This design was run with a modified .lib file in place of the original IHP SG13G2 PDK's. Gate delays, capacitances and power were changed (see the excerpt below), so these are not the results of the original IHP SG13G2. The PDK's .lef, .gds and wire RC files are unchanged.

$ cat config.mk
export PLATFORM = ihp-sg13g2
export DESIGN_NAME = mult_div_unit
export DESIGN_NICKNAME = d
export VERILOG_FILES = /design/src/rtl/mult_div_unit.sv
export SDC_FILE = /design/constraint.sdc
export NUM_CORES = 1
export LEC_CHECK = 0
export ABC_AREA = 1
export BUFFER_PORTS_ARGS = -buffer_cell sg13g2_buf_4
export CORE_ASPECT_RATIO = 2
export CORE_MARGIN = 25
export CORE_UTILIZATION = 60
export CTS_CLUSTER_SIZE = 8
export DETAILED_ROUTE_END_ITERATION = 7
export GPL_ROUTABILITY_DRIVEN = 0
export LIB_FILES = /design/modified/sg13g2_stdcell_typ_1p20V_25C.lib
export PLACE_DENSITY = 0.84
export SETUP_SLACK_MARGIN = 0.5
export SYNTH_ARGS = -nofsm -noshare
export SYNTH_HDL_FRONTEND = slang
export SYNTH_SLANG_ARGS = --single-unit
$ cat constraint.sdc
create_clock -name clock -period 5.7 [get_ports clock]
set_input_delay 0.285 -clock clock [delete_from_list [all_inputs] [get_ports clock]]
set_output_delay 0.285 -clock clock [all_outputs]
set_load 0.005 [all_outputs]
$ cat src/rtl/mult_div_unit.sv
// mult_div_unit: iterative signed 32x32 multiplier and restoring divider.
// A start is accepted in IDLE or DONE when exactly one of ctrl_MULT/ctrl_DIV
// is high. Both operations take 32 bit-iterations plus one finalize cycle, so
// data_resultRDY pulses 33 cycles after the start edge.
// Compile-time option: define MULT_DIV_DIVIDE_EN to build the divider
// datapath. Without it, a divide start finishes two cycles later with
// data_result = 0 and data_exception = 1.
module mult_div_unit #(
  parameter int WIDTH = 32  // only 32 is supported
) (
  input  logic             clock,
  input  logic             reset,
  input  logic [WIDTH-1:0] data_operandA,
  input  logic [WIDTH-1:0] data_operandB,
  input  logic             ctrl_MULT,
  input  logic             ctrl_DIV,
  output logic [WIDTH-1:0] data_result,
  output logic             data_exception,
  output logic             data_resultRDY,
  output logic             busy
);

  typedef enum logic [1:0] {IDLE, MULT, DIV, DONE} state_e;

  // The counter reaches LAST after the final bit-iteration; the next cycle
  // finalizes the result.
  localparam logic [5:0] LAST = 6'(WIDTH);

  state_e               state_q, state_d;
  logic [5:0]           cnt_q, cnt_d;
  logic [2*WIDTH-1:0]   acc_q, acc_d;   // {upper, lower} shift register
  logic [WIDTH-1:0]     mag_q, mag_d;   // |multiplicand| or |divisor|
  logic                 neg_q, neg_d;   // result sign
  logic [WIDTH-1:0]     result_q, result_d;
  logic                 exc_q, exc_d;
  logic                 rdy_q, busy_q;

  logic                 start_mult, start_div;
  logic [WIDTH-1:0]     abs_a, abs_b;
  logic [WIDTH:0]       sum;
  logic [2*WIDTH-1:0]   prod;
`ifdef MULT_DIV_DIVIDE_EN
  logic                 bzero_q, bzero_d;
  logic [2*WIDTH-1:0]   shifted;
  logic [WIDTH:0]       trial;
`endif

  assign start_mult = ctrl_MULT & ~ctrl_DIV;
  assign start_div  = ctrl_DIV & ~ctrl_MULT;
  assign abs_a      = data_operandA[WIDTH-1] ? -data_operandA : data_operandA;
  assign abs_b      = data_operandB[WIDTH-1] ? -data_operandB : data_operandB;

  // Next-state, operand capture and one iteration of the active algorithm.
  always_comb begin
    // NOTE: every variable gets a default first so no path leaves one
    // unassigned; otherwise synthesis infers a latch.
    state_d  = state_q;
    cnt_d    = cnt_q;
    acc_d    = acc_q;
    mag_d    = mag_q;
    neg_d    = neg_q;
    result_d = result_q;
    exc_d    = exc_q;
    sum      = {1'b0, acc_q[2*WIDTH-1:WIDTH]} + {1'b0, mag_q};
    prod     = neg_q ? -acc_q : acc_q;
`ifdef MULT_DIV_DIVIDE_EN
    bzero_d  = bzero_q;
    shifted  = {acc_q[2*WIDTH-2:0], 1'b0};
    trial    = {1'b0, shifted[2*WIDTH-1:WIDTH]} - {1'b0, mag_q};
`endif

    case (state_q)
      IDLE, DONE: begin
        if (state_q == DONE) state_d = IDLE;
        if (start_mult) begin
          state_d = MULT;
          cnt_d   = '0;
          acc_d   = {{WIDTH{1'b0}}, abs_b};
          mag_d   = abs_a;
          neg_d   = data_operandA[WIDTH-1] ^ data_operandB[WIDTH-1];
        end else if (start_div) begin
          state_d = DIV;
`ifdef MULT_DIV_DIVIDE_EN
          cnt_d   = '0;
          acc_d   = {{WIDTH{1'b0}}, abs_a};
          mag_d   = abs_b;
          neg_d   = data_operandA[WIDTH-1] ^ data_operandB[WIDTH-1];
          bzero_d = (data_operandB == '0);
`else
          // Short stub: one counting cycle, then finalize.
          cnt_d   = LAST - 6'd1;
`endif
        end
      end

      // Shift-add on magnitudes: add the multiplicand into the upper half
      // when the current multiplier bit is set, then shift right with carry.
      MULT: begin
        if (cnt_q != LAST) begin
          acc_d = acc_q[0] ? {sum, acc_q[WIDTH-1:1]} : {1'b0, acc_q[2*WIDTH-1:1]};
          cnt_d = cnt_q + 6'd1;
        end else begin
          result_d = prod[WIDTH-1:0];
          exc_d    = (prod[2*WIDTH-1:WIDTH] != {WIDTH{prod[WIDTH-1]}});
          state_d  = DONE;
        end
      end

      DIV: begin
        if (cnt_q != LAST) begin
`ifdef MULT_DIV_DIVIDE_EN
          // Restoring step: keep the subtraction only when it does not borrow.
          acc_d = trial[WIDTH] ? shifted
                               : {trial[WIDTH-1:0], shifted[WIDTH-1:1], 1'b1};
`endif
          cnt_d = cnt_q + 6'd1;
        end else begin
          state_d = DONE;
`ifdef MULT_DIV_DIVIDE_EN
          if (bzero_q) begin
            result_d = '0;
            exc_d    = 1'b1;
          end else begin
            result_d = neg_q ? -acc_q[WIDTH-1:0] : acc_q[WIDTH-1:0];
            // A positive quotient of 2^31 only arises from MIN / -1.
            exc_d    = ~neg_q & acc_q[WIDTH-1];
          end
`else
          result_d = '0;
          exc_d    = 1'b1;
`endif
        end
      end

      default: state_d = IDLE;
    endcase
  end

  // State, datapath and registered outputs.
  always_ff @(posedge clock or posedge reset) begin
    if (reset) begin
      state_q  <= IDLE;
      cnt_q    <= '0;
      acc_q    <= '0;
      mag_q    <= '0;
      neg_q    <= 1'b0;
      result_q <= '0;
      exc_q    <= 1'b0;
      rdy_q    <= 1'b0;
      busy_q   <= 1'b0;
    end else begin
      // NOTE: non-blocking assignments so every flop samples pre-edge values.
      state_q  <= state_d;
      cnt_q    <= cnt_d;
      acc_q    <= acc_d;
      mag_q    <= mag_d;
      neg_q    <= neg_d;
      result_q <= result_d;
      exc_q    <= exc_d;
      rdy_q    <= (state_d == DONE);
      busy_q   <= (state_d != IDLE);
    end
  end

`ifdef MULT_DIV_DIVIDE_EN
  // Divide-by-zero flag captured with the operands.
  always_ff @(posedge clock or posedge reset) begin
    if (reset) bzero_q <= 1'b0;
    else       bzero_q <= bzero_d;
  end
`endif

  assign data_result    = result_q;
  assign data_exception = exc_q;
  assign data_resultRDY = rdy_q;
  assign busy           = busy_q;

endmodule
$ cat ihp-sg13g2_excerpts/config.mk
# Some lines of ihp-sg13g2/config.mk
# A value set with ?= is a default, which the design's own settings replace.
export DONT_USE_CELLS += \
sg13g2_lgcp_1 \
sg13g2_sighold \
sg13g2_slgcp_1 \
sg13g2_dfrbp_2
export IO_PLACER_V ?= Metal2
export IO_PLACER_H ?= Metal3
export MIN_ROUTING_LAYER    ?= Metal2
export MAX_ROUTING_LAYER    ?= Metal5
$ cat ihp-sg13g2_excerpts/tech.lef
# Some lines of ihp-sg13g2/lef/sg13g2_tech.lef
LAYER Metal1
  TYPE ROUTING ;
  DIRECTION HORIZONTAL ;
  PITCH 0.42 ;
  WIDTH 0.16 ;
END Metal1
LAYER Metal2
  TYPE ROUTING ;
  DIRECTION VERTICAL ;
  PITCH 0.48 ;
  WIDTH 0.20 ;
END Metal2
LAYER Metal3
  TYPE ROUTING ;
  DIRECTION HORIZONTAL ;
  PITCH 0.42 ;
  WIDTH 0.20 ;
END Metal3
LAYER Metal4
  TYPE ROUTING ;
  DIRECTION VERTICAL ;
  PITCH 0.48 ;
  WIDTH 0.20 ;
END Metal4
LAYER Metal5
  TYPE ROUTING ;
  DIRECTION HORIZONTAL ;
  PITCH 0.42 ;
  WIDTH 0.20 ;
END Metal5
# Some lines of ihp-sg13g2/lef/sg13g2_stdcell.lef
SITE CoreSite
  CLASS CORE ;
  SIZE 0.48 BY 3.78 ;
END CoreSite
$ cat ihp-sg13g2_excerpts/setRC.tcl
# Some lines of ihp-sg13g2/setRC.tcl
# kohm/um and pF/um, for estimates until the routed wires are extracted.
set_layer_rc -layer Metal2 -resistance 2.53519E-03 -capacitance 1.69121E-04
set_layer_rc -layer Metal3 -resistance 1.54329E-03 -capacitance 1.82832E-04
set_layer_rc -layer Metal4 -resistance 6.31424E-04 -capacitance 1.66454E-04
set_layer_rc -layer Metal5 -resistance 6.84051E-04 -capacitance 8.57431E-05
set_wire_rc -signal -resistance 2.07259E-03 -capacitance 1.73072E-04
set_wire_rc -clock -resistance 2.48603E-03 -capacitance 1.44812E-04
$ cat ihp-sg13g2_excerpts/modified/cells.lib
/* modified .lib (not the original values) */
/* Excerpt of the modified library that the flow read. Cells: for some kinds of gate, the type with
   the most instances after synthesis of the first run. It also covers part of the worst setup path
   after layout of the first run. Delay tables are given for some arcs of that path, cut to the rows
   and columns near its slews and loads. Where several tables fit an arc's edges, the slowest sets
   its delay; tables that set no delay on this path are left out. The other tables are samples, cut
   to their first index points. Other cells, attributes and tables are omitted. */
/* /design/modified/sg13g2_stdcell_typ_1p20V_25C.lib (modified) */
library (sg13g2_stdcell_typ_1p20V_25C) {
  delay_model : table_lookup;
  capacitive_load_unit (1,pf);
  leakage_power_unit : "1pW";
  time_unit : "1ns";
  voltage_unit : "1V";
  nom_voltage : 1.2;
  power_lut_template (POWER_7x7ds1) {
    variable_1 : input_transition_time;
    variable_2 : total_output_net_capacitance;
  }
  lu_table_template (TIMING_DELAY_7x7ds1) {
    variable_1 : input_net_transition;
    variable_2 : total_output_net_capacitance;
  }
  power_lut_template (passive_POWER_7x1ds1) {
    variable_1 : input_transition_time;
  }
  cell (sg13g2_a21o_1) {
    area : 12.7008;
    cell_leakage_power : 126.637;
    pin (X) {
      direction : "output";
      function : "((A1*A2)+B1)";
      timing () {
        related_pin : "A1";
        timing_sense : positive_unate;
        timing_type : combinational;
        cell_rise (TIMING_DELAY_7x7ds1) {
          index_1 ("0.0186, 0.0966, 0.174");
          index_2 ("0.001, 0.0234, 0.039");
          values ( \
            "0.0880379, 0.165091, 0.213066", \
            "0.127141, 0.20433, 0.252282", \
            "0.154853, 0.233267, 0.281255" \
          );
        }
      }
    }
    pin (A1) {
      direction : "input";
      capacitance : 0.00239147;
      rise_capacitance : 0.00238478;
      fall_capacitance : 0.00239817;
    }
    pin (A2) {
      direction : "input";
      capacitance : 0.00247046;
      rise_capacitance : 0.00250922;
      fall_capacitance : 0.00243169;
    }
    pin (B1) {
      direction : "input";
      capacitance : 0.00231583;
      rise_capacitance : 0.00237244;
      fall_capacitance : 0.00225923;
    }
  }
  cell (sg13g2_and3_1) {
    area : 12.7008;
    cell_leakage_power : 96.7969;
    pin (X) {
      direction : "output";
      function : "(A*B*C)";
      timing () {
        related_pin : "A";
        timing_sense : positive_unate;
        timing_type : combinational;
        cell_rise (TIMING_DELAY_7x7ds1) {
          index_1 ("0.0186, 0.0966");
          index_2 ("0.001, 0.0234");
          values ( \
            "0.0854054, 0.157233", \
            "0.115615, 0.187927" \
          );
        }
      }
    }
    pin (A) {
      direction : "input";
      capacitance : 0.00174965;
      rise_capacitance : 0.00174473;
      fall_capacitance : 0.00175455;
    }
    pin (B) {
      direction : "input";
      capacitance : 0.00173494;
      rise_capacitance : 0.00176401;
      fall_capacitance : 0.00170588;
    }
    pin (C) {
      direction : "input";
      capacitance : 0.00174051;
      rise_capacitance : 0.00177786;
      fall_capacitance : 0.00170316;
    }
  }
  cell (sg13g2_buf_1) {
    area : 7.2576;
    cell_leakage_power : 78.3251;
    pin (X) {
      direction : "output";
      function : "A";
      timing () {
        related_pin : "A";
        timing_sense : positive_unate;
        timing_type : combinational;
        cell_rise (TIMING_DELAY_7x7ds1) {
          index_1 ("0.0186, 0.0966, 0.174");
          index_2 ("0.001, 0.0234, 0.039");
          values ( \
            "0.054174, 0.125693, 0.173191", \
            "0.090442, 0.162659, 0.210234", \
            "0.113129, 0.186149, 0.233634" \
          );
        }
      }
    }
    pin (A) {
      direction : "input";
      capacitance : 0.00183335;
      rise_capacitance : 0.00185711;
      fall_capacitance : 0.00180958;
    }
  }
  cell (sg13g2_dfrbpq_1) {
    area : 48.9888;
    cell_leakage_power : 581.988;
    pin (Q) {
      direction : "output";
      function : "IQ";
      timing () {
        related_pin : "CLK";
        timing_sense : non_unate;
        timing_type : rising_edge;
        cell_fall (TIMING_DELAY_7x7ds1) {
          index_1 ("0.0186, 0.0966");
          index_2 ("0.0234, 0.039");
          values ( \
            "0.232121, 0.270541", \
            "0.274007, 0.312579" \
          );
        }
      }
    }
    pin (CLK) {
      direction : "input";
      capacitance : 0.00210496;
      rise_capacitance : 0.00225671;
      fall_capacitance : 0.00192791;
      internal_power () {
        rise_power (passive_POWER_7x1ds1) {
          index_1 ("0.0186, 0.0966");
          values ( \
            "0.00916884, 0.00884821" \
          );
        }
      }
    }
    pin (D) {
      direction : "input";
      capacitance : 0.00107891;
      rise_capacitance : 0.00107124;
      fall_capacitance : 0.00108659;
    }
    pin (RESET_B) {
      direction : "input";
      capacitance : 0.00386586;
      rise_capacitance : 0.00387341;
      fall_capacitance : 0.00385957;
    }
    ff (IQ,IQN) {
      clear : "RESET_B'";
      clocked_on : "CLK";
      next_state : "D";
    }
  }
  cell (sg13g2_inv_1) {
    area : 5.4432;
    cell_leakage_power : 40.322;
    pin (Y) {
      direction : "output";
      function : "!(A)";
    }
    pin (A) {
      direction : "input";
      capacitance : 0.00298215;
      rise_capacitance : 0.00303597;
      fall_capacitance : 0.00292834;
    }
  }
  cell (sg13g2_inv_2) {
    area : 7.2576;
    pin (Y) {
      direction : "output";
      function : "!(A)";
      timing () {
        related_pin : "A";
        timing_sense : negative_unate;
        timing_type : combinational;
        cell_fall (TIMING_DELAY_7x7ds1) {
          index_1 ("0.0186, 0.0966");
          index_2 ("0.001, 0.0468");
          values ( \
            "0.0166107, 0.0688002", \
            "0.0328494, 0.112559" \
          );
        }
      }
    }
    pin (A) {
      direction : "input";
      capacitance : 0.00590188;
      rise_capacitance : 0.00600746;
      fall_capacitance : 0.00579628;
    }
  }
  cell (sg13g2_nand2_1) {
    area : 7.2576;
    cell_leakage_power : 45.4975;
    pin (Y) {
      direction : "output";
      function : "!(A*B)";
      internal_power () {
        related_pin : "B";
        rise_power (POWER_7x7ds1) {
          index_1 ("0.0186, 0.0966");
          index_2 ("0.001, 0.0234");
          values ( \
            "0.00117007, 0.00125857", \
            "0.00107857, 0.00117692" \
          );
        }
      }
    }
    pin (A) {
      direction : "input";
      capacitance : 0.00222217;
      rise_capacitance : 0.00225428;
      fall_capacitance : 0.00219005;
    }
    pin (B) {
      direction : "input";
      capacitance : 0.00229315;
      rise_capacitance : 0.00238394;
      fall_capacitance : 0.00220235;
    }
  }
  cell (sg13g2_nand3_1) {
    area : 9.072;
    pin (Y) {
      direction : "output";
      function : "!(A*B*C)";
      timing () {
        related_pin : "A";
        timing_sense : negative_unate;
        timing_type : combinational;
        cell_fall (TIMING_DELAY_7x7ds1) {
          index_1 ("0.0186, 0.0966, 0.174");
          index_2 ("0.001, 0.0234");
          values ( \
            "0.0360223, 0.147799", \
            "0.0569249, 0.178006", \
            "0.0702192, 0.20691" \
          );
        }
      }
    }
    pin (A) {
      direction : "input";
      capacitance : 0.00221742;
      rise_capacitance : 0.00224512;
      fall_capacitance : 0.00218973;
    }
    pin (B) {
      direction : "input";
      capacitance : 0.00231731;
      rise_capacitance : 0.00239848;
      fall_capacitance : 0.00223613;
    }
    pin (C) {
      direction : "input";
      capacitance : 0.00229396;
      rise_capacitance : 0.00238719;
      fall_capacitance : 0.00220073;
    }
  }
  cell (sg13g2_nor2_1) {
    area : 7.2576;
    cell_leakage_power : 96.1913;
    pin (Y) {
      direction : "output";
      function : "!(A+B)";
    }
    pin (A) {
      direction : "input";
      capacitance : 0.00237173;
      rise_capacitance : 0.0023495;
      fall_capacitance : 0.00239396;
    }
    pin (B) {
      direction : "input";
      capacitance : 0.00227687;
      rise_capacitance : 0.00233436;
      fall_capacitance : 0.00221937;
    }
  }
  cell (sg13g2_nor2_2) {
    area : 10.8864;
    pin (Y) {
      direction : "output";
      function : "!(A+B)";
      timing () {
        related_pin : "A";
        timing_sense : negative_unate;
        timing_type : combinational;
        cell_rise (TIMING_DELAY_7x7ds1) {
          index_1 ("0.0186, 0.0966, 0.174");
          index_2 ("0.001, 0.0234");
          values ( \
            "0.0413643, 0.111513", \
            "0.0658645, 0.143743", \
            "0.0783199, 0.168767" \
          );
        }
      }
    }
    pin (A) {
      direction : "input";
      capacitance : 0.00452659;
      rise_capacitance : 0.00449093;
      fall_capacitance : 0.00456225;
    }
    pin (B) {
      direction : "input";
      capacitance : 0.00437137;
      rise_capacitance : 0.00448587;
      fall_capacitance : 0.00425686;
    }
  }
  cell (sg13g2_o21ai_1) {
    area : 9.072;
    cell_leakage_power : 94.98;
    pin (Y) {
      direction : "output";
      function : "!((A1+A2)*B1)";
      timing () {
        related_pin : "A2";
        timing_sense : negative_unate;
        timing_type : combinational;
        cell_rise (TIMING_DELAY_7x7ds1) {
          index_1 ("0.0966, 0.174, 0.3294");
          index_2 ("0.001, 0.0234, 0.039");
          values ( \
            "0.0984451, 0.282231, 0.402882", \
            "0.121567, 0.32121, 0.442352", \
            "0.154925, 0.393671, 0.521951" \
          );
        }
      }
      internal_power () {
        related_pin : "B1";
        rise_power (POWER_7x7ds1) {
          index_1 ("0.0186, 0.0966");
          index_2 ("0.001, 0.0234");
          values ( \
            "0.00086307, 0.0011248", \
            "0.00078491, 0.00100451" \
          );
        }
      }
    }
    pin (A1) {
      direction : "input";
      capacitance : 0.0028321;
      rise_capacitance : 0.00290991;
      fall_capacitance : 0.00275429;
    }
    pin (A2) {
      direction : "input";
      capacitance : 0.0028061;
      rise_capacitance : 0.00296313;
      fall_capacitance : 0.00264907;
    }
    pin (B1) {
      direction : "input";
      capacitance : 0.00269609;
      rise_capacitance : 0.00277168;
      fall_capacitance : 0.0026205;
    }
  }
  cell (sg13g2_or3_1) {
    area : 12.7008;
    cell_leakage_power : 86.5653;
    pin (X) {
      direction : "output";
      function : "(A+B+C)";
      timing () {
        related_pin : "A";
        timing_sense : positive_unate;
        timing_type : combinational;
        cell_rise (TIMING_DELAY_7x7ds1) {
          index_1 ("0.0186, 0.0966");
          index_2 ("0.001, 0.0234");
          values ( \
            "0.0535818, 0.109724", \
            "0.0875169, 0.143986" \
          );
        }
      }
    }
    pin (A) {
      direction : "input";
      capacitance : 0.00238669;
      rise_capacitance : 0.00239643;
      fall_capacitance : 0.00237697;
    }
    pin (B) {
      direction : "input";
      capacitance : 0.00232542;
      rise_capacitance : 0.00235923;
      fall_capacitance : 0.00229161;
    }
    pin (C) {
      direction : "input";
      capacitance : 0.00221083;
      rise_capacitance : 0.00229944;
      fall_capacitance : 0.00212224;
    }
  }
  cell (sg13g2_xnor2_1) {
    area : 14.5152;
    cell_leakage_power : 151.918;
    pin (Y) {
      direction : "output";
      function : "!(A^B)";
      timing () {
        related_pin : "B";
        timing_sense : positive_unate;
        timing_type : combinational;
        when : "A";
        cell_rise (TIMING_DELAY_7x7ds1) {
          index_1 ("0.0966, 0.174, 0.3294, 0.6408");
          index_2 ("0.001, 0.0234, 0.039");
          values ( \
            "0.084278, 0.141676, 0.177969", \
            "0.10221, 0.160359, 0.196826", \
            "0.12754, 0.187786, 0.224078", \
            "0.162815, 0.228689, 0.265135" \
          );
        }
      }
    }
    pin (A) {
      direction : "input";
      capacitance : 0.00460987;
      rise_capacitance : 0.00463708;
      fall_capacitance : 0.00458265;
    }
    pin (B) {
      direction : "input";
      capacitance : 0.00417241;
      rise_capacitance : 0.00418988;
      fall_capacitance : 0.00415495;
    }
  }
}
# results with the modified .lib
# --- Cells and area after synthesis of the first run, for the excerpt's cell types ---
synth_cell_usage:
  columns: ["cell", "count", "area_um2"]
  rows:
  - ["nand2_1", 386, 2801.4]
  - ["inv_1", 200, 1088.6]
  - ["o21ai_1", 172, 1560.4]
  - ["nand3_1", 152, 1378.9]
  - ["dfrbpq_1", 140, 6858.4]
  - ["nor2_1", 89, 645.9]
  - ["xnor2_1", 78, 1132.2]
  - ["buf_1", 67, 486.3]
  - ["a21o_1", 42, 533.4]
  - ["nor2_2", 7, 76.2]
  - ["and3_1", 1, 12.7]
  - ["or3_1", 1, 12.7]
  - ["inv_2", 1, 7.3]
  - ["types not in the excerpt (18)", 211, 2326.0]
  - ["total", 1547, 18920.5]

# --- Worst setup path after layout of the first run, arc by arc ---
# Loads are pin plus wire capacitance. Wire resistance can move a delay away from a plain table lookup.
layout_path_start:
  path_kind: "register to register"
  launch_clock_arrival_ns: 0.3696
layout_path_arcs:
  columns: ["cell", "pins", "edges", "input_wire_delay_ns", "input_slew_ns", "fanout", "load_pF", "arc_delay_ns"]
  rows:
  - ["dfrbpq_1", "CLK->Q", "rise->fall", 0.0000, 0.0256, 7, 0.0329, 0.2588]
  - ["nor2_2", "A->Y", "fall->rise", 0.0002, 0.1178, 5, 0.0167, 0.1262]
  - ["nand4_1", "A->Y", "rise->fall", 0.0003, 0.0962, 4, 0.0212, 0.2057]
  - ["nor3_2", "C->Y", "fall->rise", 0.0002, 0.2130, 4, 0.0177, 0.1847]
  - ["nand4_1", "A->Y", "rise->fall", 0.0002, 0.1712, 2, 0.0144, 0.1812]
  - ["nor2_2", "B->Y", "fall->rise", 0.0002, 0.1656, 3, 0.0173, 0.1384]
  - ["nand4_1", "A->Y", "rise->fall", 0.0004, 0.1160, 2, 0.0140, 0.1622]
  - ["nor2_2", "B->Y", "fall->rise", 0.0004, 0.1552, 3, 0.0114, 0.1088]
  - ["nand4_1", "A->Y", "rise->fall", 0.0001, 0.0881, 5, 0.0231, 0.2157]
  - ["nor2_2", "B->Y", "fall->rise", 0.0001, 0.2300, 3, 0.0115, 0.1249]
  - ["nand4_1", "A->Y", "rise->fall", 0.0001, 0.1016, 2, 0.0081, 0.1177]
  - ["nor2_2", "B->Y", "fall->rise", 0.0001, 0.1056, 3, 0.0106, 0.0932]
  - ["(+2 left out)", null, null, null, null, null, null, null]
  - ["nand4_1", "A->Y", "rise->fall", 0.0001, 0.0928, 3, 0.0136, 0.1531]
  - ["o21ai_1", "A2->Y", "fall->rise", 0.0001, 0.1681, 2, 0.0115, 0.2125]
  - ["xnor2_1", "B->Y", "rise->rise", 0.0001, 0.1779, 1, 0.0037, 0.1099]
  - ["nand3_1", "B->Y", "rise->fall", 0.0000, 0.0722, 1, 0.0033, 0.0701]
  - ["inv_1", "A->Y", "fall->rise", 0.0000, 0.0467, 1, 0.0064, 0.0433]
  - ["nand2_2", "A->Y", "rise->fall", 0.0001, 0.0365, 1, 0.0063, 0.0367]
  - ["nand2_2", "B->Y", "fall->rise", 0.0001, 0.0336, 1, 0.0050, 0.0289]
  - ["nand3_1", "A->Y", "rise->fall", 0.0001, 0.0214, 1, 0.0072, 0.0677]
  - ["nor2_2", "B->Y", "fall->rise", 0.0001, 0.0665, 1, 0.0028, 0.0523]
  - ["nand3_1", "C->Y", "rise->fall", 0.0000, 0.0407, 1, 0.0046, 0.0710]
  - ["nand2_2", "A->Y", "fall->rise", 0.0000, 0.0518, 1, 0.0074, 0.0321]
  - ["inv_2", "A->Y", "rise->fall", 0.0000, 0.0278, 1, 0.0018, 0.0195]
layout_capture:
  t_arrival_ns: 3.4708
  required_time_ns: 5.9563
  setup_slack_ns: 2.4855

# results with the modified .lib
==> run_results.csv, run 1 <==
group,metric,value,unit
drt,wl_metal2,23.5,mm
clocking,htreeDepth,5,
critical_path,ff2ff_setup_slack,2.49,ns
timing,tns,0,ns
synth,yosysTopAreaCell,"dfrbpq_1",
finish,synthToLayoutAreaGrowth,16.6,%
critical_path,crit_type,"reg -> reg",
outcome,outcome,"finished, violations left",
floorplanning,die_h,301,microns
grt,grt_max_degree,17,
timing,fmax,311,MHz
finish,diodes,0,
hold_path,min_from,"ctrl_DIV",
synth,synth_area_per_cell,12.2,sq um
timing,period_minus_slack,3.21,ns
finish,drive_gt1_frac,0.105,
timing,rsz0062_at_grt,"no",
synth,synth_top_area_share,0.362,
clocking,cts_setup_buffers,0,
drt,via_per_inst,6.22,
drt,drt_iter0_markers,887,
drt,route.vias.total,10800,
timing,drv_fanout,1,
drt,drcViolationCount,0,
synth,ys_types,31,
drt,final_antenna_net_count,0,
synth,synth_cells,1547,
timing,final-hold-violation-count,0,
synth,ys_ff_latch,140,
clocking,path_clk_slew,0.03,ns
timing,finalSetupViolCount,0,
drt,route.final.wire_length,41.6,mm
floorplanning,floorplan.initialDensity,0.608,
critical_path,endpoint_kind,"flip-flop",
synth,synth_area_leaders,"dfrbpq_1 36%, nand2_1 15%, o21ai_1 8.2%",
outcome,violations,"max-fanout violations",
synth,synth-main-ff-cell,"dfrbpq_1",
grt,antenna_found_initial,0,
critical_path,cp-start-kind,"flip-flop",
clocking,clock_latency,0.38,ns
critical_path,required,5.96,ns
placed_design,place_hpwl,32.9,mm
power_and_ir_drop,p_per_area,195,nW/um^2
finish,fill_cells,1506,
drt,wl_metal4,3.89,mm
floorplanning,die-area,52900,sq um
power_and_ir_drop,irDropWorstVdd,0.00324,V
grt,grt_pass1_vias,9896,
hold_path,whs_path_depth,3,
hold_path,min_to,"state_q[1]$_DFF_PP0_",
synth,ys_seq_area_frac,0.362,
clocking,cts_buffers,49,
timing,finalMaxSlewViolations,0,
timing,slew_headroom,0.858,
drt,avgRoutedWirePerCell,24.0,microns
clocking,ctsHoldBuffers,0,
grt,grt_overflow_total,0,
drt,firstDrtPassIters,5,
grt,track_usage,0.106,
drt,metal3_wirelength,14.1,mm
synth,syn-num-nets,1615,
critical_path,cp.arrival,3.47,ns
timing,fin_crit_sh,0.564,
grt,grt_pass1_wl,65.6,mm
placed_design,portBuffers,102,
power_and_ir_drop,leakage,0.583,uW
synth,ys_warn_count,1,
floorplanning,ioPinCount,103,
hold_path,hp-class,"in -> reg",
timing,clock_skew,0.00760,ns
floorplanning,die_x,176,microns
critical_path,r2r_end,"data_exception$_DFFE_PP0P_",
floorplanning,core_area,31100,sq um
clocking,cts_tree,"done",
timing,tightestPinTransition,0.356,ns
clocking,clockRootBuffer,"buf_8",
clocking,cts_buffer_depth,3,
critical_path,r2r-start,"acc_q[0]$_DFFE_PP0P_",
timing,hold_ws,0.112,ns
finish,final_nets,1790,
synth,synth_area,18900,sq um
critical_path,cp_max_fo,7,
clocking,post_cts_resized,0,
floorplanning,num_rows,66,
clocking,clock_sinks,140,
critical_path,reg2regPathDepth,25,
floorplanning,num_tap_cells,0,
flow_run,cap_violations,0,
cells in the final DEF, fill, tap and decap left out, types with 9 or more instances in the layout:
cell type,synthesis,layout
nand2_1,386,386
inv_1,200,200
o21ai_1,172,172
nand3_1,152,152
dfrbpq_1,140,140
buf_4,8,102
buf_1,67,99
nor2_1,89,89
xnor2_1,78,78
nand2b_1,68,68
a21o_1,42,42
buf_8,1,33
xor2_1,32,32
nand4_1,26,26
a21oi_1,18,18
nor3_1,17,17
buf_16,1,16
buf_2,0,12
nand3b_1,10,10
nor2b_1,9,9
cells in the mapped netlist, types with 2 or more instances:
cell        n
a21o_1     42
a21oi_1    18
a221oi_1    2
buf_1      67
buf_4       8
dfrbpq_1  140
inv_1     200
inv_4       2
nand2_1   386
nand2_2     4
nand2b_1   68
nand3_1   152
nand3b_1   10
nand4_1    26
nor2_1     89
nor2_2      7
nor2b_1     9
nor2b_2     3
nor3_1     17
nor3_2      2
nor4_1      6
o21ai_1   172
xnor2_1    78
xor2_1     32
power by group:
group          switching, uW  total (uW)  internal (uW)
Clock                    318         779            461
Combinational           1240        1790            547
Sequential               178        1740           1560
cells by family (layout without fill, tap and decap cells):
logic type	Yosys count	after routing	synth area share
AO/OA/AOI/OAI	235	235	0.121
XOR/XNOR	110	110	0.0844
buffers and inverters	280	465	0.0946
flip-flops	140	140	0.362
AND/OR/NAND/NOR	782	782	0.337
cell type report:
type                       instances  area (sq um)  share of cell area
clock buffer                      61          1610              0.0731
timing repair buffer             201          2200              0.0997
inverter                         203          1120              0.0507
multi-input combinational       1127         10300               0.466
sequential                       140          6860               0.311
worst max-delay path by stage:
stage / startpoint / slack [ns] / endpoint
2_1_floorplan: acc_q[0]$_DFFE_PP0P_ / 3.23 / data_exception$_DFFE_PP0P_
3_3_place_gp: data_operandA[0] / 2.74 / mag_q[28]$_DFFE_PP0P_
3_5_place_dp: acc_q[0]$_DFFE_PP0P_ / 2.64 / data_exception$_DFFE_PP0P_
4_1_cts: acc_q[0]$_DFFE_PP0P_ / 2.56 / data_exception$_DFFE_PP0P_
5_1_grt: acc_q[0]$_DFFE_PP0P_ / 2.16 / data_exception$_DFFE_PP0P_
6_report: acc_q[0]$_DFFE_PP0P_ / 2.49 / data_exception$_DFFE_PP0P_
critical path, stage by stage, from the launching register on:
cell	delay (ns)
dfrbpq_1	0.26
nor2_2	0.13
nand4_1	0.21
nor3_2	0.18
nand4_1	0.18
nor2_2	0.14
nand4_1	0.16
nor2_2	0.11
nand4_1	0.22
nor2_2	0.12
nand4_1	0.12
nor2_2	0.09
nand4_1	0.17
nor2_2	0.12
nand4_1	0.15
o21ai_1	0.21
xnor2_1	0.11
nand3_1	0.07
inv_1	0.04
nand2_2	0.04
nand2_2	0.03
nand3_1	0.07
nor2_2	0.05
nand3_1	0.07
nand2_2	0.03
inv_2	0.02
per-layer routing:
metal | vias to the layer above | track usage | part of all wire
Metal5 | - | 0 | 0
Metal1 | 5401 | - | -
Metal3 | 534 | 0.124 | 0.34
Metal2 | 4831 | 0.313 | 0.57
Metal4 | 0 | 0.0123 | 0.094
state kept, by name, summed over array words and instances, names as in the netlist:
register	flops
acc_q	64
data_result	32
mag_q	32
cnt_q	6
state_q	2
busy	1
data_exception	1
data_resultRDY	1
neg_q	1
per-stage QoR:
stage                     total power, uW  setup WS (ns)  cell area [sq um]  cells  utilization
final                                4310           2.49              22100   1732        0.709
after global routing                 4650           2.16              22100   1732        0.709
after CTS                            4280           2.56              22100   1732        0.709
after detailed placement             3470           2.64              20400   1671        0.657
after global placement               3410           2.74              20400   1671        0.657
after floorplan                      2940           3.23              18900   1547            -
Note: power is estimated with default switching activity, not from simulation.
==> inputs of run 2 (changes only) <==
clock period = 3.15 ns   (was 5.7 ns; I/O delays follow)
# results with the modified .lib
==> run_results.csv, run 2 (synthesized netlist as in run 1, its figures left out) <==
group,metric,value,unit
timing,drv_fanout,1,
critical_path,cp-start-kind,"flip-flop",
grt,grt_pass1_wl,69.1,mm
critical_path,crit_buf_inv,33,
drt,drcViolationCount,0,
finish,largest_reg_flops,64,
clocking,path_clk_slew,0.03,ns
placed_design,portBuffers,102,
floorplanning,ioPinCount,103,
critical_path,endpoint_kind,"flip-flop",
timing,final-hold-violation-count,0,
drt,avgRoutedWirePerCell,24.8,microns
grt,grt_pass1_vias,10400,
timing,tightestPinTransition,0.412,ns
drt,drt_iter0_markers,879,
timing,clock_skew,0.00723,ns
power_and_ir_drop,intPower,4710,uW
placed_design,placed_area,20500,sq um
placed_design,place_hpwl,33.3,mm
finish,synthToLayoutAreaGrowth,21.8,%
finish,diodes,0,
outcome,violations,"max-fanout violations, negative setup slack",
floorplanning,floorplan.initialDensity,0.608,
power_and_ir_drop,seq_power_share,0.395,
timing,fmax,308,MHz
drt,route.final.wire_length,45.4,mm
critical_path,path_common_cell,"buf_1",
clocking,clock_latency,0.38,ns
clocking,cts_tree,"done",
finish,final_nets,1885,
finish,final_cell_mix,"381 x nand2_1, 197 x inv_1, 172 x o21ai_1, 164 x buf_1, 152 x nand3_1",
clocking,cts_buffers,49,
grt,grt_overflow_total,0,
critical_path,cp.arrival,3.48,ns
floorplanning,num_rows,66,
hold_path,hp-class,"in -> reg",
finish,fin_area,23100,sq um
drt,via_per_inst,6.26,
power_and_ir_drop,leakage,0.543,uW
clocking,htreeDepth,5,
timing,finalSetupViolCount,1,
clocking,clockRootBuffer,"buf_8",
timing,finalMaxSlewViolations,0,
flow_run,cap_violations,0,
grt,antenna_found_initial,0,
critical_path,ff2ff_setup_slack,-0.1,ns
power_and_ir_drop,p_per_area,348,nW/um^2
floorplanning,die-area,52900,sq um
power_and_ir_drop,comb_power_share,0.429,
finish,layout_commonest_cell,"nand2_1",
clocking,clock_sinks,140,
critical_path,critPathSlowestCell,"dfrbpq_2",
critical_path,required,3.39,ns
timing,period_minus_slack,3.25,ns
critical_path,crit_type,"reg -> reg",
power_and_ir_drop,switchingPower,3310,uW
timing,setup_slack,-0.0954,ns
timing,fin_crit_sh,1.03,
floorplanning,die_h,301,microns
power_and_ir_drop,switching_share,0.412,
grt,track_usage,0.113,
drt,firstDrtPassIters,5,
finish,regMostFlops,"acc_q",
timing,rsz0062_at_grt,"yes",
timing,slew_headroom,0.836,
floorplanning,num_tap_cells,0,
critical_path,cp_max_fo,4,
floorplanning,die_x,176,microns
floorplanning,core_area,31100,sq um
critical_path,cp_top_family,"buffers and inverters",
critical_path,max_stage_delay,0.23,ns
outcome,outcome,"finished, violations left",
grt,grt_max_degree,17,
power_and_ir_drop,p_clk_frac,0.176,
clocking,cts_buffer_depth,3,
timing,hold_ws,0.0224,ns
power_and_ir_drop,irDropWorstVdd,0.00648,V
drt,final_antenna_net_count,0,
finish,drive_gt1_frac,0.124,
drt,route.vias.total,11400,
run 2: cell types whose count changed in the layout (fill, tap and decap cells not counted), sizes merged:
cell / before / now
dlygate4sd3: 0 / 14
buf: 262 / 343
run 2: final timing paths:
path / start / to / cells past startpoint
max: acc_q[4]$_DFFE_PP0P_ / data_result[5]$_DFFE_PP0P_ / 37
min: data_operandA[17] / mag_q[17]$_DFFE_PP0P_ / 3
max reg2reg: acc_q[4]$_DFFE_PP0P_ / data_result[5]$_DFFE_PP0P_ / 37
min reg2reg: mag_q[10]$_DFFE_PP0P_ / mag_q[10]$_DFFE_PP0P_ / 2
max in group asynchronous: reset / mag_q[1]$_DFFE_PP0P_ / 6
min in group asynchronous: reset / data_result[2]$_DFFE_PP0P_ / 2
run 2: stage by stage:
step | total power (uW) | setup TNS [ns] | worst slack (ns) | utilization | std cells
global route | 8620 | -0.228 | -0.228 | 0.740 | 1827
floorplan | 5330 | 0 | 0.684 | - | 1547
detailed placement | 6310 | 0 | 0.133 | 0.658 | 1677
global placement | 6180 | 0 | 0.291 | 0.658 | 1677
finish | 8020 | -0.0954 | -0.0954 | 0.740 | 1827
CTS | 7820 | 0 | 0.411 | 0.728 | 1796
run 2: repair_timing:
| item | in CTS | in global routing |
|---|---|---|
| resized for setup | 5 | 41 |
| hold buffers | 13 | 1 |
| pin swaps | 4 | 18 |
| endpoints found under the setup margin | 1 | 17 |
| hold endpoints to repair | 14 | 1 |
| setup buffers | 45 | 30 |
run 2: final cells by class:
type	count	area, sq um
clock buffer	61	1610
fill	1442	8080
inverter	203	1130
multi-input combinational	1127	10400
sequential	140	6870
timing repair buffer	296	3070
run 2: worst min-delay path: stages:
cell and delay (ns):
buf_4 0.07, xor2_1 0.07, o21ai_1 0.06
run 2: power groups by stage:
stage | logic, uW | registers (uW) | clock network, uW
floorplan | 2320 | 3000 | 0
finish | 3440 | 3160 | 1410
detailed placement | 3160 | 3150 | 0
global route | 3900 | 3220 | 1500
CTS | 3270 | 3140 | 1410
global placement | 3050 | 3130 | 0
run 2: layer usage:
layer | up-vias | wire length [microns] | track usage | share of wire
Metal1 | 5596 | - | - | -
Metal2 | 5156 | 24900 | 0.332 | 0.55
Metal3 | 673 | 15500 | 0.133 | 0.34
Metal4 | 5 | 4940 | 0.0105 | 0.11
Metal5 | - | 32 | 0 | 0.00070
==> inputs of run 3 (changes only) <==
clock period = 3.1 ns   (was 3.15 ns; I/O delays follow)
# results with the modified .lib
==> run_results.csv, run 3 (synthesized netlist as in run 1, its figures left out) <==
group,metric,value,unit
outcome,outcome,"finished, violations left",
outcome,violations,"max-fanout violations, negative setup slack",
critical_path,cp_max_fo,3,
power_and_ir_drop,switching_share,0.410,
floorplanning,num_tap_cells,0,
power_and_ir_drop,irDropWorstVdd,0.00924,V
floorplanning,num_rows,66,
timing,period_minus_slack,3.37,ns
critical_path,cp-start-kind,"flip-flop",
placed_design,portBuffers,102,
drt,route.vias.total,11400,
hold_path,hp-class,"in -> reg",
critical_path,critPathSlowestCell,"dfrbpq_2",
drt,route.final.wire_length,45.2,mm
power_and_ir_drop,intPower,4790,uW
timing,rsz0062_at_grt,"yes",
drt,metal3_wirelength,15.4,mm
power_and_ir_drop,p_clk_frac,0.176,
finish,final_nets,1918,
timing,fin_crit_sh,1.09,
flow_run,cap_violations,0,
timing,clock_skew,0.00574,ns
floorplanning,die_h,301,microns
clocking,cts_tree,"done",
floorplanning,floorplan.initialDensity,0.608,
power_and_ir_drop,p_per_area,347,nW/um^2
critical_path,r2r-start,"acc_q[0]$_DFFE_PP0P_",
drt,avgRoutedWirePerCell,24.3,microns
finish,drive_gt1_frac,0.130,
timing,finalSetupViolCount,1,
timing,slew_headroom,0.841,
floorplanning,die_x,176,microns
drt,via_per_inst,6.15,
drt,drt_iter0_markers,1019,
clocking,clockRootBuffer,"buf_8",
critical_path,crit_type,"reg -> reg",
critical_path,cp.arrival,3.60,ns
drt,final_antenna_net_count,0,
floorplanning,ioPinCount,103,
finish,regMostFlops,"acc_q",
timing,final-hold-violation-count,0,
finish,multi_input_area,10400,sq um
drt,wl_metal4,5.02,mm
grt,antenna_found_initial,0,
timing,fmax,297,MHz
power_and_ir_drop,switchingPower,3330,uW
timing,finalMaxSlewViolations,0,
grt,grt_max_degree,17,
finish,synthToLayoutAreaGrowth,23.4,%
critical_path,crit_start,"acc_q[0]$_DFFE_PP0P_",
clocking,path_clk_slew,0.03,ns
grt,track_usage,0.111,
drt,firstDrtPassIters,5,
clocking,htreeDepth,5,
critical_path,max_stage_delay,0.21,ns
drt,drcViolationCount,0,
power_and_ir_drop,leakage,0.535,uW
floorplanning,die-area,52900,sq um
timing,tightestPinTransition,0.398,ns
power_and_ir_drop,seq_power_share,0.396,
clocking,cts_buffers,49,
grt,grt_pass1_wl,68.2,mm
critical_path,required,3.33,ns
floorplanning,core_area,31100,sq um
timing,drv_fanout,1,
clocking,clock_latency,0.38,ns
critical_path,ff2ff_setup_slack,-0.27,ns
timing,setup_slack,-0.265,ns
hold_path,min_from,"data_operandA[30]",
finish,diodes,0,
critical_path,endpoint_kind,"flip-flop",
clocking,clock_sinks,140,
grt,grt_overflow_total,0,
placed_design,place_hpwl,33.0,mm
power_and_ir_drop,comb_power_share,0.429,
finish,fill_cells,1393,
power_and_ir_drop,finalPower,8110,uW
drt,wl_metal2,24.8,mm
grt,grt_pass1_vias,10200,
finish,final_cell_mix,"369 x nand2_1, 204 x buf_1, 192 x inv_1, 172 x o21ai_1, 152 x nand3_1",
clocking,cts_buffer_depth,3,
critical_path,path_common_cell,"buf_1",
timing,tns,-0.265,ns
finish,largest_reg_flops,64,
finish,layout_commonest_cell,"nand2_1",
finish,seqCellArea,6870,sq um
==> run 3: cell count changes in the layout (fill, tap and decap cells not counted), moves of 5 or more <==
cell     change
nor2_1       -5
buf_2        -7
inv_1        -5
nand2_1     -12
nor2_2       +5
buf_1       +40
inv_2        +5
nand2_2     +12
==> run 3: final timing paths <==
| check | endpoint | cells after the start |
|---|---|---|
| max | data_result[5]$_DFFE_PP0P_ | 38 |
| min | mag_q[31]$_DFFE_PP0P_ | 3 |
| max reg2reg | data_result[5]$_DFFE_PP0P_ | 38 |
| min reg2reg | data_result[19]$_DFFE_PP0P_ | 2 |
| max in group asynchronous | mag_q[5]$_DFFE_PP0P_ | 6 |
| min in group asynchronous | acc_q[1]$_DFFE_PP0P_ | 2 |
==> run 3: power by group through the flow <==
stage | sequential, uW | combinational (uW) | clock (uW)
finish | 3210 | 3480 | 1430
global route | 3260 | 3950 | 1530
CTS | 3190 | 3290 | 1430
detailed placement | 3200 | 3200 | 0
global placement | 3180 | 3090 | 0
floorplan | 3050 | 2360 | 0
==> run 3: metal layers <==
| layer | GRT usage | part of all wire | up-vias |
|---|---|---|---|
| Metal5 | 0 | 0 | - |
| Metal4 | 0.0154 | 0.11 | 0 |
| Metal3 | 0.129 | 0.34 | 663 |
| Metal2 | 0.325 | 0.55 | 5116 |
| Metal1 | - | - | 5657 |
==> run 3: per-stage QoR <==
stage          hold WS [ns]  worst slack, ns   util  instances  instance area, sq um
3_5_place_dp          0.300            0.195  0.658       1675                 20500
6_report             0.0213           -0.265  0.750       1860                 23400
2_1_floorplan         0.253            0.634      -       1547                 18900
4_1_cts             0.00622            0.316  0.728       1795                 22700
5_1_grt            -0.00140           -0.364  0.750       1860                 23400
3_3_place_gp          0.294            0.269  0.658       1675                 20500
==> run 3: worst max-delay path: cells and delay by family (launching register included) <==
kind,cells,cell delay (ns)
buf+inv,33,2.53
simple gates,3,0.26
flops,1,0.21
compound gates,2,0.20
==> run 3: cell type report <==
type | instances | share of cell area
multi-input combinational | 1127 | 0.446
timing repair buffer | 329 | 0.142
inverter | 203 | 0.0486
clock buffer | 61 | 0.0691
sequential | 140 | 0.294
==> run 3: timing repair <==
item	CTS	global route
hold buffers	14	0
pin swaps	2	24
setup buffers	45	65
gates resized for setup	4	61
endpoints found under the hold margin	15	0
endpoints found under the setup margin	1	22
